**src/rtl/data_path.sv**
```systemverilog
// Datapath of the K&S multicycle processor: PC, IR, 4x16 register file, ALU and flags.
// Executes control-unit enables/selects and returns instruction decode and ALU status.
package data_path_pkg;

    typedef enum logic [3:0] {
        I_NOP    = 4'd0,
        I_BRANCH = 4'd1,
        I_LOAD   = 4'd2,
        I_STORE  = 4'd3,
        I_ADD    = 4'd4,
        I_SUB    = 4'd5,
        I_AND    = 4'd6,
        I_OR     = 4'd7,
        I_HALT   = 4'd8
    } decoded_instruction_type;

    typedef struct packed {
        logic zero;
        logic neg;
        logic carry;
        logic ovf;
    } flags_t;

endpackage

module data_path
    import data_path_pkg::*;
(
    input  logic                    clk,
    input  logic                    rst,
    input  logic                    branch,
    input  logic                    pc_enable,
    input  logic                    ir_enable,
    input  logic                    write_reg_enable,
    input  logic                    addr_sel,
    input  logic                    c_sel,
    input  logic [1:0]              operation,
    input  logic                    flags_reg_enable,
    output decoded_instruction_type decoded_instruction,
    output logic                    zero_op,
    output logic                    neg_op,
    output logic                    unsigned_overflow,
    output logic                    signed_overflow,
    output logic [4:0]              ram_addr,
    output logic [15:0]             data_out,
    input  logic [15:0]             data_in
);

    localparam int unsigned DATA_W = 16;
    localparam int unsigned ADDR_W = 5;
    localparam int unsigned NREGS  = 4;

    logic [ADDR_W-1:0] pc;
    logic [DATA_W-1:0] ir;
    logic [DATA_W-1:0] regs [NREGS];
    flags_t            flags;

    logic [7:0]        opcode;
    logic [1:0]        mem_reg;
    logic [ADDR_W-1:0] ir_addr;
    logic [1:0]        c_idx;
    logic [1:0]        a_idx;
    logic [1:0]        b_idx;
    logic              unused_bits;

    logic [DATA_W-1:0] a_val;
    logic [DATA_W-1:0] b_val;
    logic [DATA_W-1:0] alu_result;
    logic [DATA_W:0]   add_full;
    flags_t            alu_flags;

    logic [1:0]        wr_idx;
    logic [DATA_W-1:0] wr_data;

    assign opcode      = ir[15:8];
    assign mem_reg     = ir[6:5];
    assign ir_addr     = ir[4:0];
    assign c_idx       = ir[5:4];
    assign a_idx       = ir[3:2];
    assign b_idx       = ir[1:0];
    assign unused_bits = ir[7];

    // Instruction decode for the control unit
    always_comb begin
        decoded_instruction = I_NOP;
        case (opcode)
            8'h01:   decoded_instruction = I_BRANCH;
            8'h81:   decoded_instruction = I_LOAD;
            8'h82:   decoded_instruction = I_STORE;
            8'hA1:   decoded_instruction = I_ADD;
            8'hA2:   decoded_instruction = I_SUB;
            8'hA3:   decoded_instruction = I_AND;
            8'hA4:   decoded_instruction = I_OR;
            8'hFF:   decoded_instruction = I_HALT;
            default: decoded_instruction = I_NOP;
        endcase
    end

    assign ram_addr = addr_sel ? ir_addr : pc;
    assign data_out = regs[mem_reg];

    assign a_val    = regs[a_idx];
    assign b_val    = regs[b_idx];
    assign add_full = {1'b0, a_val} + {1'b0, b_val};

    // ALU result and the status it would load into the flags register
    always_comb begin
        alu_result      = '0;
        alu_flags.carry = 1'b0;
        alu_flags.ovf   = 1'b0;
        case (operation)
            2'b00: begin
                alu_result      = add_full[DATA_W-1:0];
                alu_flags.carry = add_full[DATA_W];
                alu_flags.ovf   = (a_val[DATA_W-1] == b_val[DATA_W-1]) &&
                                  (alu_result[DATA_W-1] != a_val[DATA_W-1]);
            end
            2'b01: begin
                alu_result      = a_val - b_val;
                alu_flags.carry = (a_val < b_val);
                alu_flags.ovf   = (a_val[DATA_W-1] != b_val[DATA_W-1]) &&
                                  (alu_result[DATA_W-1] != a_val[DATA_W-1]);
            end
            2'b10:   alu_result = a_val & b_val;
            default: alu_result = a_val | b_val;
        endcase
        alu_flags.zero = (alu_result == '0);
        alu_flags.neg  = alu_result[DATA_W-1];
    end

    assign wr_idx  = c_sel ? mem_reg : c_idx;
    assign wr_data = c_sel ? data_in : alu_result;

    // Architectural state; reset wins over every enable
    always_ff @(posedge clk) begin
        if (rst) begin
            pc    <= '0;
            ir    <= '0;
            flags <= '0;
            for (int i = 0; i < int'(NREGS); i++) regs[i] <= '0;
        end else begin
            if (ir_enable) ir <= data_in;
            if (pc_enable) pc <= branch ? ir_addr : pc + ADDR_W'(1);
            if (write_reg_enable) regs[wr_idx] <= wr_data;
            if (flags_reg_enable) flags <= alu_flags;
        end
    end

    assign zero_op           = flags.zero;
    assign neg_op            = flags.neg;
    assign unsigned_overflow = flags.carry;
    assign signed_overflow   = flags.ovf;

endmodule

```
**config.mk**
```make
export PLATFORM = ihp-sg13g2
export DESIGN_NAME = data_path
export DESIGN_NICKNAME = d
export VERILOG_FILES = /design/src/rtl/data_path.sv
export SDC_FILE = /design/constraint.sdc
export NUM_CORES = 1
export LEC_CHECK = 0
export BUFFER_PORTS_ARGS = -buffer_cell sg13g2_buf_2
export CORE_MARGIN = 20
export CORE_UTILIZATION = 62
export CTS_CLUSTER_DIAMETER = 60
export DETAILED_ROUTE_END_ITERATION = 16
export PLACE_DENSITY = 0.8
export SYNTH_ARGS = -nofsm -noshare
export SYNTH_HDL_FRONTEND = slang
export SYNTH_SLANG_ARGS = --single-unit
```
**constraint.sdc**
```tcl
create_clock -name clk -period 3.5 [get_ports clk]
set_clock_uncertainty 0.2 [all_clocks]
set_input_delay 0.875 -clock clk [delete_from_list [all_inputs] [get_ports clk]]
set_output_delay 0.875 -clock clk [all_outputs]
set_load 0.02 [all_outputs]
```
==> flow_summary.json, run 1 <==
{
  "status": "finished, violations left",
  "violations": "fanout limit",
  "p_leak_nw": 520.9,
  "ys.flop_type": "dfrbpq_1",
  "cts_max_level": 4,
  "cts_made_buffers": 17,
  "syn_inst": 1011,
  "post-cts-setup-buffer-count": 0,
  "diodes": 0,
  "power.total_w": 0.003021,
  "fmax_ghz": 0.3115,
  "cts-root-buf": "buf_8",
  "vias_per_cell": 7.083,
  "end_kind": "flip-flop",
  "fin_setup_tns_ns": 0,
  "cts_tree": "done",
  "worstPathMaxFanout": 8,
  "ioPinCount": 56,
  "postCtsHoldBufs": 0,
  "cts_resized": 0,
  "num_rows": 40,
  "synth-seq-cells": 94,
  "grt_pass1_vias": 7813,
  "io_buffers": 55,
  "core_area_mm2": 0.02337,
  "multi_input_area_mm2": 0.009056,
  "drive_above_1_share": 0.07298,
  "clock_path_buffers": 2,
  "fin_crit_ns": 3.210,
  "hold_violations": 0,
  "grt_setup_unrepaired": "no",
  "num-fill-cells": 1111,
  "place_hpwl_um": 26460,
  "hp-class": "flip-flop to flip-flop",
  "syn_area_per_cell_um2": 14.69,
  "start_kind": "flip-flop",
  "mostFrequentLayoutCells": "o21ai_1 (111), dfrbpq_1 (94), tiehi (94)",
  "vdd_drop_max_mv": 3.508,
  "worst-setup-path-type": "flip-flop to flip-flop",
  "synth_area_mm2": 0.01486,
  "detail_route.wl_per_cell_um": 29.91,
  "grt_overflow_total": 0,
  "drt-total-wl_um": 34420,
  "relSlewSlack": 0.8141,
  "place_congestion": 0.5410,
  "path_clk_slew_ns": 0.03,
  "regArea_mm2": 0.004605,
  "ys_seq_area_frac": 0.3100,
  "drt-initial-drc-count": 643,
  "dieArea_mm2": 0.03795,
  "arrival_ns": 3.18,
  "clk_latency_ns": 0.31,
  "powerDensity_mw_per_mm2": 184.2,
  "fin_crit_sh": 0.9172,
  "grt_pass1_wl_um": 52740,
  "tapCellCount": 0,
  "fin_util": 0.7019,
  "ys_types": 39,
  "worst_pin_slew_ns": 0.4661,
  "vias": 8153,
  "setup_violations": 0,
  "grt.total_usage": 0.1187,
  "dr.pass1.iters": 6,
  "grt_start_max_net_pins": 17,
  "drtAntennaViolNets": 0,
  "clkSinkCount": 94,
  "antenna_found_initial": 0,
  "yosysWarnings": 1,
  "slew_viol_final": 0,
  "die_x_um": 194.8,
  "syn2layout_area_growth_pct": 10.41,
  "fin_nets": 1178,
  "required_ns": 3.47,
  "drcViolationCount": 0,
  "drv_fanout": 1,
  "start_util": 0.6357,
  "final_common_cell": "o21ai_1",
  "maxCapViolations": 0,
  "die_h_um": 194.8
}
[Yosys cell counts, types with 25 or more instances]
library cell,number,area share
a21oi_1,64,0.039
buf_1,83,0.041
dfrbpq_1,94,0.31
inv_1,30,0.011
mux2_1,45,0.055
mux4_1,48,0.12
nand2_1,92,0.045
nand2b_1,39,0.024
nand3_1,39,0.024
nor2_1,63,0.031
nor2b_1,47,0.029
nor3_1,32,0.020
o21ai_1,111,0.068
or2_1,25,0.015
[sequential cells by signal, summed over array words and instances (netlist names), named ones only]
name and cells:
ir 15, neg_op 1, zero_op 1, pc 5
signed_overflow 1, unsigned_overflow 1, regs 64
[layer usage]
layer / up-vias / wire length, µm / track usage
Metal1: 3903 / - / -
Metal2: 3816 / 16840 / 0.2955
Metal3: 426 / 15220 / 0.1881
Metal4: 8 / 2324 / 0.003722
Metal5: - / 39 / 0
[final cells by class]
cell class | count | share of cell area
multi-input cells | 772 | 0.5521
flip-flops and latches | 94 | 0.2808
repair buffers | 142 | 0.06925
clock buffers | 17 | 0.04569
tie cells | 94 | 0.04159
inverters | 30 | 0.009956
clock inverters | 2 | 0.0006637
[logic make-up after synthesis]
family          Yosys count  synth area share
simple gates            440            0.2678
compound gates          230            0.1548
buf+inv                 144           0.08000
flops                    94            0.3100
mux                      93            0.1781
xor+xnor                  9          0.008794
other cells               1         0.0004885
[path summary, 6_finish.rpt]
kind,from,to,slack [ns],cells past startpoint
worst min-delay path,signed_overflow$_SDFFE_PP0P_,signed_overflow$_SDFFE_PP0P_,0.09,2
worst max register to register,flip-flop,regs[0][14]$_SDFFCE_PN0P_,0.29,12
worst max-delay path,flip-flop,regs[0][14]$_SDFFCE_PN0P_,0.29,12
worst min register to register,signed_overflow$_SDFFE_PP0P_,signed_overflow$_SDFFE_PP0P_,0.09,2
[report_power, final]
part	internal (W)	switching (W)	total (W)
combinational	0.000210	0.000256	0.000466
sequential	0.00150	0.0000342	0.00154
clock	0.000686	0.000330	0.00102
total	0.00240	0.000620	0.00302
[through the flow]
stage               hold WS [ns]  setup WS, ns  area (µm²)  cells
finish                   0.08545        0.2899       16400   1151
global placement         0.07179        0.4414       15640   1132
detailed placement       0.07777        0.3897       15640   1132
CTS                      0.08643        0.3403       16400   1151
floorplan                0.08186        0.9282       15530   1104
global route              0.1149        0.1576       16400   1151
[worst max-delay path, cell delays in order (launching register included)]
cell	delay [ns]
dfrbpq_1	0.41
buf_2	0.27
buf_1	0.23
mux4_1	0.35
or2_1	0.15
a21oi_1	0.18
and4_1	0.18
o21ai_1	0.17
a22oi_1	0.20
nor3_1	0.08
or4_1	0.24
o21ai_1	0.28
o21ai_1	0.12
Note: power is estimated with default switching activity, not from simulation.
==> run 2: changes to the inputs <==
==> constraint.sdc (replaced) <==
create_clock -name clk -period 3.63 [get_ports clk]
set_clock_uncertainty 0.2 [all_clocks]
set_input_delay 0.9075 -clock clk [delete_from_list [all_inputs] [get_ports clk]]
set_output_delay 0.9075 -clock clk [all_outputs]
set_load 0.02 [all_outputs]
==> run 2 against run 1 <==
Against the previous run:
- the run still ends with fanout limit unresolved
- count of clock-buffer cells in the layout unchanged
- non-clock buffer count down 5
- register-to-register slack improved by 0.13 ns
- largest power group unchanged
- highest routed layer unchanged
==> flow_summary.json, run 2 (synthesis gave the netlist of run 1 again) <==
{
  "powerDensity_mw_per_mm2": 177.7,
  "cts_resized": 0,
  "dr.pass1.iters": 5,
  "vdd_drop_max_mv": 2.370,
  "worstHoldPathCells": 2,
  "grt_start_max_net_pins": 17,
  "place_hpwl_um": 25600,
  "grt_overflow_total": 0,
  "path_buf_inv": 2,
  "cts_made_buffers": 17,
  "largestRegisters": "regs: 64 flops, ir: 15 flops, pc: 5 flops",
  "cp.depth": 13,
  "power.total_w": 0.002908,
  "drcViolationCount": 0,
  "placed_cells": 1127,
  "cts_tree": "done",
  "slowest_stage": "dfrbpq_1",
  "arrival_ns": 3.19,
  "hp-class": "flip-flop to flip-flop",
  "grt_setup_unrepaired": "no",
  "detail_route.wl_per_cell_um": 29.22,
  "status": "finished, violations left",
  "cp_slowest_stage_delay_ns": 0.40,
  "drt-initial-drc-count": 593,
  "drive_above_1_share": 0.07417,
  "fin_util": 0.7004,
  "cts-root-buf": "buf_8",
  "vias_per_cell": 6.950,
  "worstPathCellList": "buf_2, buf_1, mux4_1, or2_1, a21oi_1, and4_1, o21ai_1, nand4_1, a21oi_1, nor4_1, nand4_1, or4_1, o21ai_1",
  "tapCellCount": 0,
  "drt-total-wl_um": 33480,
  "reg2regPathDepth": 13,
  "start_kind": "flip-flop",
  "diodes": 0,
  "place_congestion": 0.5308,
  "ioPinCount": 56,
  "worstPathMaxFanout": 8,
  "end_kind": "flip-flop",
  "crit_family": "simple AND/OR/NAND/NOR gates",
  "io_buffers": 55,
  "final_common_cell": "o21ai_1",
  "post-cts-setup-buffer-count": 0,
  "relSlewSlack": 0.7583,
  "p_leak_nw": 521.6,
  "fin_crit_sh": 0.8852,
  "largest_reg_flops": 64,
  "worst_pin_slew_ns": 0.6060,
  "fin_nets": 1173,
  "grt_pass1_vias": 7656,
  "num_rows": 40,
  "antenna_found_initial": 0,
  "start_util": 0.6357,
  "setup_violations": 0,
  "violations": "fanout limit",
  "die_x_um": 194.8,
  "clock_path_buffers": 2,
  "vias": 7965,
  "layoutNonFillerInstCount": 1146,
  "hold_violations": 0,
  "worst-setup-path-type": "flip-flop to flip-flop",
  "core_area_mm2": 0.02337,
  "fmax_ghz": 0.3112,
  "syn2layout_area_growth_pct": 10.17,
  "grt_pass1_wl_um": 51710,
  "place_ws_ns": 0.4735,
  "clkSinkCount": 94,
  "fin_crit_ns": 3.213,
  "slew_viol_final": 0,
  "mostFrequentLayoutCells": "o21ai_1 (111), dfrbpq_1 (94), tiehi (94)",
  "die_h_um": 194.8,
  "regMostFlops": "regs",
  "drtAntennaViolNets": 0,
  "required_ns": 3.61,
  "maxCapViolations": 0,
  "layout_setup_ws_ns": 0.4169,
  "postCtsHoldBufs": 0,
  "drv_fanout": 1,
  "grt.total_usage": 0.1160,
  "dieArea_mm2": 0.03795,
  "clk_latency_ns": 0.31,
  "path_clk_slew_ns": 0.03,
  "fin_setup_tns_ns": 0,
  "cts_max_level": 4
}
-- run 2: cell types whose count changed in the layout (fill, tap and decap cells not counted) --
cell,delta
buf_2,+1
buf_1,-6
-- run 2: worst paths after layout --
kind,slack (ns),start,endpoint
setup reg to reg,0.42,flip-flop,zero_op$_SDFFE_PP0P_
hold / removal,0.08,signed_overflow$_SDFFE_PP0P_,signed_overflow$_SDFFE_PP0P_
hold reg to reg,0.08,signed_overflow$_SDFFE_PP0P_,signed_overflow$_SDFFE_PP0P_
setup / recovery,0.42,flip-flop,zero_op$_SDFFE_PP0P_
-- run 2: final cells by class --
class	instances	area (µm²)
clock buffers	17	749.3
clock inverters	2	10.89
fillers	1133	7002
inverters	30	163.3
multi-input cells	772	9056
flip-flops and latches	94	4605
tie cells	94	682.2
repair buffers	137	1101
-- run 2: where the power goes --
part | switching [W] | internal, W | total (W)
clock | 0.000316 | 0.000661 | 0.000978
sequential | 0.0000342 | 0.00145 | 0.00148
combinational | 0.000243 | 0.000202 | 0.000445
-- run 2: stage by stage --
step / hold slack (ns) / area, µm²
global route: 0.1162 / 16370
floorplan: 0.08186 / 15530
finish: 0.08490 / 16370
CTS: 0.08716 / 16370
detailed placement: 0.07898 / 15610
global placement: 0.07294 / 15610
-- run 2: worst reg2reg max path, stage by stage, from the launching register on --
cell	delay (ns)
dfrbpq_1	0.40
buf_2	0.25
buf_1	0.24
mux4_1	0.36
or2_1	0.16
a21oi_1	0.16
and4_1	0.18
o21ai_1	0.16
nand4_1	0.09
a21oi_1	0.08
nor4_1	0.29
nand4_1	0.15
or4_1	0.26
o21ai_1	0.11
-- run 2: layer usage --
layer / track usage / vias up / wire length (µm)
Metal1: - / 3899 / -
Metal2: 0.2808 / 3633 / 15910
Metal3: 0.1861 / 412 / 14910
Metal4: 0.008374 / 21 / 2491
Metal5: 0.0003635 / - / 173
